[config.mk]
export PLATFORM = ihp-sg13g2
export DESIGN_NAME = simple_ppu_cmd_seq
export DESIGN_NICKNAME = d
export VERILOG_FILES = /design/src/rtl/simple_ppu_pkg.sv /design/src/rtl/simple_ppu_rd_pipe.sv /design/src/rtl/simple_ppu_cmd_seq.sv
export SDC_FILE = /design/constraint.sdc
export NUM_CORES = 1
export LEC_CHECK = 0
export BUFFER_PORTS_ARGS = -buffer_cell sg13g2_buf_2
export CAP_MARGIN = 20
export CORE_ASPECT_RATIO = 0.5
export CORE_MARGIN = 20
export CORE_UTILIZATION = 35
export DETAILED_ROUTE_END_ITERATION = 10
export HOLD_SLACK_MARGIN = 0.06
export SETUP_SLACK_MARGIN = 0.3
export SYNTH_ARGS = -nofsm -noshare
export SYNTH_HDL_FRONTEND = slang
export SYNTH_SLANG_ARGS = --single-unit
[constraint.sdc]
create_clock -name clk -period 2 [get_ports clk]
set_input_delay 0.4 -clock clk [delete_from_list [all_inputs] [get_ports clk]]
set_output_delay 0.4 -clock clk [all_outputs]
set_load 0.02 [all_outputs]
[src/rtl/simple_ppu_pkg.sv]
// Shared definitions for the PPU command-list sequencer: opcodes, error codes,
// FSM states and the per-opcode argument-count decoder.
package simple_ppu_pkg;

    localparam logic [7:0] OP_CLEAR   = 8'h01;
    localparam logic [7:0] OP_PLOT    = 8'h02;
    localparam logic [7:0] OP_LINE    = 8'h03;
    localparam logic [7:0] OP_RECT    = 8'h04;
    localparam logic [7:0] OP_LOOP    = 8'h05;
    localparam logic [7:0] OP_ENDLOOP = 8'h06;
    localparam logic [7:0] OP_JUMP    = 8'h07;
    localparam logic [7:0] OP_END     = 8'hFF;

    localparam logic [2:0] ERR_NONE  = 3'd0;
    localparam logic [2:0] ERR_BADOP = 3'd1;
    localparam logic [2:0] ERR_TRUNC = 3'd2;
    localparam logic [2:0] ERR_JUMP  = 3'd3;
    localparam logic [2:0] ERR_LOOP  = 3'd4;

    typedef enum logic [3:0] {
        S_IDLE,
        S_OP_REQ,
        S_OP_WAIT,
        S_OP_LATCH,
        S_ARG_REQ,
        S_ARG_WAIT,
        S_ARG_LATCH,
        S_EXEC,
        S_PPU_WAIT,
        S_DONE
    } state_t;

    typedef struct packed {
        logic       valid;
        logic [2:0] count;
    } arg_info_t;

    function automatic arg_info_t op_arg_count(input logic [7:0] opcode);
        arg_info_t info;
        info = '{valid: 1'b1, count: 3'd0};
        case (opcode)
            OP_CLEAR:   info.count = 3'd1;
            OP_PLOT:    info.count = 3'd3;
            OP_LINE:    info.count = 3'd5;
            OP_RECT:    info.count = 3'd6;
            OP_LOOP:    info.count = 3'd1;
            OP_ENDLOOP: info.count = 3'd0;
            OP_JUMP:    info.count = 3'd1;
            OP_END:     info.count = 3'd0;
            default:    info.valid = 1'b0;
        endcase
        return info;
    endfunction

endpackage

[src/rtl/simple_ppu_rd_pipe.sv]
// Delays the memory read strobe by RD_LAT cycles so the sequencer knows the
// exact cycle in which mem_q carries the requested word.
module simple_ppu_rd_pipe #(
    parameter int unsigned RD_LAT = 2
) (
    input  logic clk,
    input  logic reset,
    input  logic rd,
    output logic q_valid
);
    logic [RD_LAT-1:0] stage;

    always_ff @(posedge clk) begin
        if (reset) begin
            stage <= '0;
        end else begin
            stage[0] <= rd;
            for (int unsigned i = 1; i < RD_LAT; i++) begin
                stage[i] <= stage[i-1];
            end
        end
    end

    assign q_valid = stage[RD_LAT-1];

endmodule

[src/rtl/simple_ppu_cmd_seq.sv]
// Command-list sequencer: fetches opcode and argument words from shared memory,
// handles JUMP/LOOP flow control and dispatches drawing ops to the PPU engine.
module simple_ppu_cmd_seq
    import simple_ppu_pkg::*;
#(
    parameter int unsigned ADDR_W   = 24,
    parameter int unsigned MAX_ARGS = 7,
    parameter int unsigned RD_LAT   = 2,
    parameter int unsigned CNT_W    = 16
) (
    input  logic                   clk,
    input  logic                   reset,
    input  logic                   start,
    input  logic                   abort,
    input  logic [ADDR_W-1:0]      list_base,
    input  logic [ADDR_W-1:0]      list_len,
    output logic                   busy,
    output logic                   done,
    output logic                   aborted,
    output logic                   error,
    output logic [2:0]             err_code,
    output logic [CNT_W-1:0]       cmd_count,
    output logic                   mem_rd,
    output logic [ADDR_W-1:0]      mem_addr,
    input  logic [31:0]            mem_q,
    input  logic                   mem_busy,
    output logic                   ppu_start,
    output logic [7:0]             ppu_opcode,
    output logic [32*MAX_ARGS-1:0] ppu_args,
    input  logic                   ppu_done
);
    localparam int unsigned AIW = $clog2(MAX_ARGS + 1);

    state_t            state, state_next;
    logic [ADDR_W-1:0] base, base_next, len, len_next, pc, pc_next, loop_pc, loop_pc_next;
    logic [CNT_W-1:0]  loop_cnt, loop_cnt_next, cmd_count_next;
    logic              loop_on, loop_on_next, abort_pend, abort_pend_next;
    logic              aborted_next, error_next;
    logic [2:0]        err_code_next, fail_code;
    logic [7:0]        opcode_next;
    logic [31:0]       rdata, rdata_next;
    logic [31:0]       args [MAX_ARGS];
    logic [31:0]       args_next [MAX_ARGS];
    logic [AIW-1:0]    arg_idx, arg_idx_next, arg_num, arg_num_next;
    logic              q_valid, stop, finish, fail;
    arg_info_t         info;

    simple_ppu_rd_pipe #(.RD_LAT(RD_LAT)) u_rd_pipe (
        .clk     (clk),
        .reset   (reset),
        .rd      (mem_rd),
        .q_valid (q_valid)
    );

    assign stop     = abort | abort_pend;
    assign busy     = (state != S_IDLE) && (state != S_DONE);
    assign done     = (state == S_DONE);
    assign mem_addr = base + pc;

    always_comb begin
        ppu_args = '0;
        for (int unsigned k = 0; k < MAX_ARGS; k++) begin
            ppu_args[32*k +: 32] = args[k];
        end
    end

    always_ff @(posedge clk) begin
        if (reset) begin
            state      <= S_IDLE;
            base       <= '0;
            len        <= '0;
            pc         <= '0;
            loop_pc    <= '0;
            loop_cnt   <= '0;
            loop_on    <= 1'b0;
            abort_pend <= 1'b0;
            aborted    <= 1'b0;
            error      <= 1'b0;
            err_code   <= ERR_NONE;
            cmd_count  <= '0;
            ppu_opcode <= '0;
            rdata      <= '0;
            arg_idx    <= '0;
            arg_num    <= '0;
            for (int unsigned k = 0; k < MAX_ARGS; k++) args[k] <= '0;
        end else begin
            state      <= state_next;
            base       <= base_next;
            len        <= len_next;
            pc         <= pc_next;
            loop_pc    <= loop_pc_next;
            loop_cnt   <= loop_cnt_next;
            loop_on    <= loop_on_next;
            abort_pend <= abort_pend_next;
            aborted    <= aborted_next;
            error      <= error_next;
            err_code   <= err_code_next;
            cmd_count  <= cmd_count_next;
            ppu_opcode <= opcode_next;
            rdata      <= rdata_next;
            arg_idx    <= arg_idx_next;
            arg_num    <= arg_num_next;
            for (int unsigned k = 0; k < MAX_ARGS; k++) args[k] <= args_next[k];
        end
    end

    always_comb begin
        state_next      = state;
        base_next       = base;
        len_next        = len;
        pc_next         = pc;
        loop_pc_next    = loop_pc;
        loop_cnt_next   = loop_cnt;
        loop_on_next    = loop_on;
        abort_pend_next = abort_pend;
        aborted_next    = aborted;
        error_next      = error;
        err_code_next   = err_code;
        cmd_count_next  = cmd_count;
        opcode_next     = ppu_opcode;
        rdata_next      = rdata;
        arg_idx_next    = arg_idx;
        arg_num_next    = arg_num;
        args_next       = args;
        info            = op_arg_count(rdata[31:24]);
        mem_rd          = 1'b0;
        ppu_start       = 1'b0;
        finish          = 1'b0;
        fail            = 1'b0;
        fail_code       = ERR_NONE;

        unique case (state)
            S_IDLE: begin
                if (start) begin
                    state_next      = S_OP_REQ;
                    base_next       = list_base;
                    len_next        = list_len;
                    pc_next         = '0;
                    loop_on_next    = 1'b0;
                    abort_pend_next = 1'b0;
                    aborted_next    = 1'b0;
                    error_next      = 1'b0;
                    err_code_next   = ERR_NONE;
                    cmd_count_next  = '0;
                end
            end
            S_OP_REQ, S_ARG_REQ: begin
                if (stop) begin
                    finish = 1'b1;
                end else if (pc >= len) begin
                    // Running out of words between ops is a normal end, mid-op it is truncation.
                    if (state == S_OP_REQ) finish = 1'b1;
                    else begin
                        fail      = 1'b1;
                        fail_code = ERR_TRUNC;
                    end
                end else if (!mem_busy) begin
                    mem_rd     = 1'b1;
                    state_next = (state == S_OP_REQ) ? S_OP_WAIT : S_ARG_WAIT;
                end
            end
            S_OP_WAIT, S_ARG_WAIT: begin
                if (q_valid) begin
                    rdata_next = mem_q;
                    pc_next    = pc + ADDR_W'(1);
                    if (stop) finish = 1'b1;
                    else state_next = (state == S_OP_WAIT) ? S_OP_LATCH : S_ARG_LATCH;
                end
            end
            S_OP_LATCH: begin
                if (stop) begin
                    finish = 1'b1;
                end else begin
                    opcode_next  = rdata[31:24];
                    arg_idx_next = '0;
                    arg_num_next = AIW'(info.count);
                    for (int unsigned k = 0; k < MAX_ARGS; k++) args_next[k] = '0;
                    if (!info.valid) begin
                        fail      = 1'b1;
                        fail_code = ERR_BADOP;
                    end else begin
                        state_next = (info.count == 3'd0) ? S_EXEC : S_ARG_REQ;
                    end
                end
            end
            S_ARG_LATCH: begin
                args_next[arg_idx] = rdata;
                arg_idx_next       = arg_idx + AIW'(1);
                if (stop) finish = 1'b1;
                else state_next = (arg_idx + AIW'(1) == arg_num) ? S_EXEC : S_ARG_REQ;
            end
            S_EXEC: begin
                if (stop) begin
                    finish = 1'b1;
                end else begin
                    state_next = S_OP_REQ;
                    case (ppu_opcode)
                        OP_CLEAR, OP_PLOT, OP_LINE, OP_RECT: begin
                            ppu_start  = 1'b1;
                            state_next = S_PPU_WAIT;
                            if (cmd_count != '1) cmd_count_next = cmd_count + CNT_W'(1);
                        end
                        OP_END: finish = 1'b1;
                        OP_JUMP: begin
                            if (args[0] >= 32'(len)) begin
                                fail      = 1'b1;
                                fail_code = ERR_JUMP;
                            end else begin
                                pc_next = args[0][ADDR_W-1:0];
                            end
                        end
                        OP_LOOP: begin
                            if (loop_on) begin
                                fail      = 1'b1;
                                fail_code = ERR_LOOP;
                            end else begin
                                loop_on_next  = 1'b1;
                                loop_pc_next  = pc;
                                loop_cnt_next = (args[0][CNT_W-1:0] == '0) ? CNT_W'(1)
                                                                           : args[0][CNT_W-1:0];
                            end
                        end
                        OP_ENDLOOP: begin
                            if (!loop_on) begin
                                fail      = 1'b1;
                                fail_code = ERR_LOOP;
                            end else if (loop_cnt > CNT_W'(1)) begin
                                loop_cnt_next = loop_cnt - CNT_W'(1);
                                pc_next       = loop_pc;
                            end else begin
                                loop_on_next = 1'b0;
                            end
                        end
                        default: begin
                            fail      = 1'b1;
                            fail_code = ERR_BADOP;
                        end
                    endcase
                end
            end
            S_PPU_WAIT: begin
                if (ppu_done) begin
                    if (stop) finish = 1'b1;
                    else state_next = S_OP_REQ;
                end
            end
            S_DONE: state_next = S_IDLE;
            default: state_next = S_IDLE;
        endcase

        if (abort && state != S_IDLE && state != S_DONE) abort_pend_next = 1'b1;
        if (fail) begin
            error_next    = 1'b1;
            err_code_next = fail_code;
            finish        = 1'b1;
        end
        if (finish) begin
            state_next = S_DONE;
            if (stop) aborted_next = 1'b1;
        end
    end

endmodule

### Yosys cells after proc, flatten, opt, wreduce, memory -nomap -nowiden

Cells that the tools add are included.
W data, S select, Z words.

* equality and inequality tests: 62
* magnitude comparators: 5
* mux-type cells: 101
* bitwise logic cells: 4
* add/subtract/negate cells: 5
* reduce and logical (&&, ||, !) cells: 37

Operator list (number)
* $pmux W224 S2: 1
* $bwmux W224: 1
* $mux W224: 1
* $mux W24: 6
* $mux W16: 8
* $demux W32 S3: 1
* $pmux W24 S3: 1
* $eq A8 B3 Y1 const B: 8
* $pmux W16 S2: 2
* $mux W4: 14
* $pmux W24 S2: 1
* $ne A3 B3 Y1 const B: 14
* $mux W1: 39
* $eq A8 B2 Y1 const B: 4
* $ge A32 B24 Y1: 1
* $mux W32: 1
* $ne A2 B2 Y1 const B: 15
* $pmux W4 S7: 1
* $mux W3: 9
* $add A24 B1 Y24 const B: 1
* $add A24 B24 Y24: 1
* $ge A24 B24 Y1: 1
* $pmux W3 S4: 2
* $reduce_and A12 Y1: 2
* 45 further kinds: 79

* bits of input ports: 86
* flip-flop bits (word level): 411
* logic and storage cells: 239
* output and inout bits: 281

### Longest topological paths before layout

* depth after elaboration: 9
* mapped depth: 16
* mapped depth without buffers: 10

### Hierarchy

From an unflattened synthesis, not the netlist that was laid out.

* cells, all modules: 2715
* area, all modules: 40241.4 µm²

Modules (own cells, without submodules)
* simple_ppu_cmd_seq: seq. area each 20036.4 µm², instances 1, cells each 2710, area an instance 40118.0 µm²
* simple_ppu_rd_pipe: seq. area each 98.0 µm², instances 1, cells each 5, area an instance 123.4 µm²

### Least setup slack after synthesis

OpenSTA, ideal clock, no wires.

* kind: register to output
* start point: register pc[9]
* end point: output mem_addr[16]
* stages on the path, launching flop included: 16
* data required time: 1.600 ns
* slack: -0.021 ns
* buffers on the path: 5
* arrival time: 1.621 ns
* path through: dfrbpq_1 > buf_4 > buf_2 > nand3_1 > nand3_1 > buf_2 > nor4_1 > nor4_2 > and3_1 > buf_2 > o21ai_1 > and3_1 > buf_1 > nor3_1 > o21ai_1 > xnor2_1

* cells in the longest elaborated chain, start to end: 1

RTL lines
* start: declaration: line simple_ppu_cmd_seq.sv:35 `logic [ADDR_W-1:0] base, base_next, len, len_next, pc, pc_next, loop_pc, loop_pc_next;`
* start signal: assignment: line simple_ppu_cmd_seq.sv:90 `pc <= pc_next;`
* $add A24 B24 Y24: line simple_ppu_cmd_seq.sv:58 `assign mem_addr = base + pc;`
* end: declaration: line simple_ppu_cmd_seq.sv:24 `output logic [ADDR_W-1:0] mem_addr,`

Every way passes these cells.

### Worst setup path after layout

* start point: register pc[10]
* end point: output mem_addr[22]

The elaborated chain is that of the path after synthesis.

==> impl_metrics.ini <==
[floorplan]
fp-row-count = 63
taps = 0
die_h_um = 282
ios = 367
initial_core_util_pct = 35.6
floorplan.die.width_um = 524
dieArea_um2 = 148000
core_um2 = 115000

[sta]
rsz0062_at_grt = true
drv_fanout = 0
slew_violations = 0
final.setup.tns_ps = -6590
finClkSkew_ps = 7.85
hold_viol = 0
max_freq_ghz = 0.417
fin_crit_ps = 2400
setup_ws_ps = -398
relSlewSlack_pct = 81.2
tightest_slew_ps = 471
post-route-period-util_pct = 120
setup_violations = 30

[finish]
n_antenna_cell = 0
drive_gt1_share_pct = 19.0
n_fill_cell = 6954
layout.cells.most_common = nand2_1
layout.cells.most_common_list = nand2_1 (558), buf_2 (424), tiehi (411)
finalNetCount = 3874
fin_util_pct = 46.0
area_growth_pct = 29.2

[power]
ir_worst_vdd_mv = 17.5
leakagePower_nw = 4160
power_mw = 22.1
p_seq_share_pct = 52.5
p_sw_mw = 4.52
power.internal_mw = 17.6
p_clk_share_pct = 33.4
p_sw_share_pct = 20.4
pwr-share-comb_pct = 14.1
p_per_area_nw_per_um2 = 418

[hold_path]
hold_path_depth = 1
holdCritPathClass = reg -> reg

[outcome]
failed_checks = setup timing
outcome = complete, but fails checks

[grt]
grt_pass1_vias = 21600
grt_usage_pct = 9.96
grt_antenna_before_repair = 0
grt_overflow = 0
grt_max_degree = 9
grt_pass1_wl_um = 171000

[logic_synthesis]
ys_seq_area_share_pct = 49.1
post_synth_num_cell_types = 37
yosys_register_bits = 411
yosysWarnings = 1
syn_inst = 2792
synth_top_cell_area_share_pct = 49.1
yosysTopAreaCell = dfrbpq_1
synth_area_leaders = dfrbpq_1 (49%), nand2_1 (10%), a21oi_1 (9.1%)
synth_area_um2 = 41000
synth_area_per_cell_um2 = 14.7

[routing]
post_drt_wl_per_cell_um = 31.6
via_per_inst = 5.97
route.detailed.drc = 0
drt_iter0_markers = 1477
wirelength_um = 120000
dr.max_layer_used = Metal5
vias = 22600
route.metal3.wl_um = 47300
metal2_length_um = 67000
dr.pass1.iters = 7
ant_nets = 0
route.metal4.wl_um = 5300

[place]
numPortBuffers = 366
hpwl_um = 91600
post-place-ws_ps = -133
place.gp.congestion = 0.508

[critical_path]
path_buf_inv = 3
cp_cell_sequence = o21ai_1, a221oi_1, buf_2, nor4_2, nor4_2, nand4_1, buf_4, a21oi_2, nand3_1, nor2_1, o21ai_1, xnor2_1, buf_2
rr_worst_depth = 22
critical_path.max_fanout = 5
path_class = reg -> out
arrival_ps = 2000
crit_family = simple AND/OR/NAND/NOR gates
cp_slowest_stage_delay_ps = 220
crit_required_ps = 1600
endpoint_kind = primary output
cpMaxStageDelayCell = dfrbpq_2
path_depth = 13
startpoint_type = flop

[clocking]
clk_latency_ps = 290
cts_tree = built
cts-root-buf = buf_16
htree_levels = 3
cts_buffers = 61
cts-root-to-sink-buffers = 3
cts.reportedPaths.clkPinSlew_ps = 30
clock-sinks = 411

[run]
drv_cap = 0
[logic make-up after synthesis]
kind of cell	count (synthesis)	synth area share, %
compound gates	625	14.4
xor+xnor	67	2.37
buf+inv	436	8.24
flops	411	49.1
mux	15	0.664
other cells	1	0.0177
simple gates	1237	25.2
[power groups by stage]
stage | clock network, mW | logic (mW) | registers (mW)
floorplan | 0 | 1.71 | 11.6
global placement | 0 | 2.33 | 11.7
detailed placement | 0 | 2.35 | 11.7
CTS | 7.42 | 2.83 | 11.6
global route | 7.71 | 3.38 | 11.6
finish | 7.39 | 3.12 | 11.6
[worst register-to-register path, stage delays in order (launching register included)]
cell and delay, ps:
dfrbpq_1 180, buf_1 70, buf_1 60, buf_1 60
buf_1 60, buf_2 80, buf_8 80, nor2b_1 50
a221oi_1 80, a221oi_1 120, o21ai_1 80, o21ai_1 60
a21oi_1 80, buf_2 100, o21ai_1 130, buf_4 140
buf_8 70, buf_8 60, buf_8 60, o21ai_1 110
nor3_2 170, buf_1 120, and3_1 130
[metal layers]
layer   global-route usage, %  up-vias
Metal5                      0        -
Metal2                   26.2    10600
Metal1                      -    11300
Metal4                  0.128       10
Metal3                   14.6      799
[flip-flops by register name, indices dropped and copies added (netlist names)]
| name | count |
|---|---|
| abort_pend | 1 |
| loop_cnt | 16 |
| cmd_count | 16 |
| ppu_opcode | 8 |
| arg_num | 3 |
| aborted | 1 |
| state | 4 |
| err_code | 3 |
| loop_on | 1 |
| arg_idx | 3 |
| pc | 24 |
| len | 24 |
| rdata | 32 |
| ppu_args | 224 |
| error | 1 |
| loop_pc | 24 |
| u_rd_pipe.stage | 2 |
| base | 24 |
[metrics by stage]
step	hold slack (ps)	instances	instance area [um^2]
2_1_floorplan	246	3202	44200
3_3_place_gp	257	3614	47600
3_5_place_dp	262	3614	47600
4_1_cts	214	3730	51900
5_1_grt	214	3791	53000
6_report	263	3791	53000
[synthesized netlist by cell type (all sizes together)]
cell,number
mux2,15
nand3b,10
buf,367
or2,19
nand3,267
xor2,27
a221oi,17
or3,3
xnor2,40
and4,9
nor2b,36
nand2,569
nor2,135
a22oi,56
or4,17
o21ai,123
and2,25
nand2b,30
tiehi,1
nor4,22
a21oi,413
inv,69
nor3,59
dfrbpq,411
nand4,25
and3,11
a21o,16
[layout make-up]
| class | count | area, um^2 | area share [%] |
|---|---|---|---|
| repair buffers | 890 | 8320 | 15.7 |
| clock buffers | 66 | 2990 | 5.65 |
| inverters | 69 | 392 | 0.740 |
| multi-input cells | 1944 | 18100 | 34.2 |
| flip-flops and latches | 411 | 20200 | 38.1 |
| tie cells | 411 | 2980 | 5.63 |
[path summary, 6_finish.rpt]
| path | from | end | slack (ps) |
|---|---|---|---|
| setup / recovery | pc[10] | mem_addr[22] | -400 |
| hold / removal | u_rd_pipe.stage[0] | u_rd_pipe.stage[1] | 260 |
| setup reg to reg | pc[0] | state[2] | -260 |
| hold reg to reg | u_rd_pipe.stage[0] | u_rd_pipe.stage[1] | 260 |
[timing repair]
action / in CTS / in global routing
hold buffers: 0 / 0
setup endpoints to repair: 197 / 262
pin swaps: 122 / 100
setup buffers: 50 / 61
resized for setup: 149 / 121
Power figures use the tool's default switching activity.
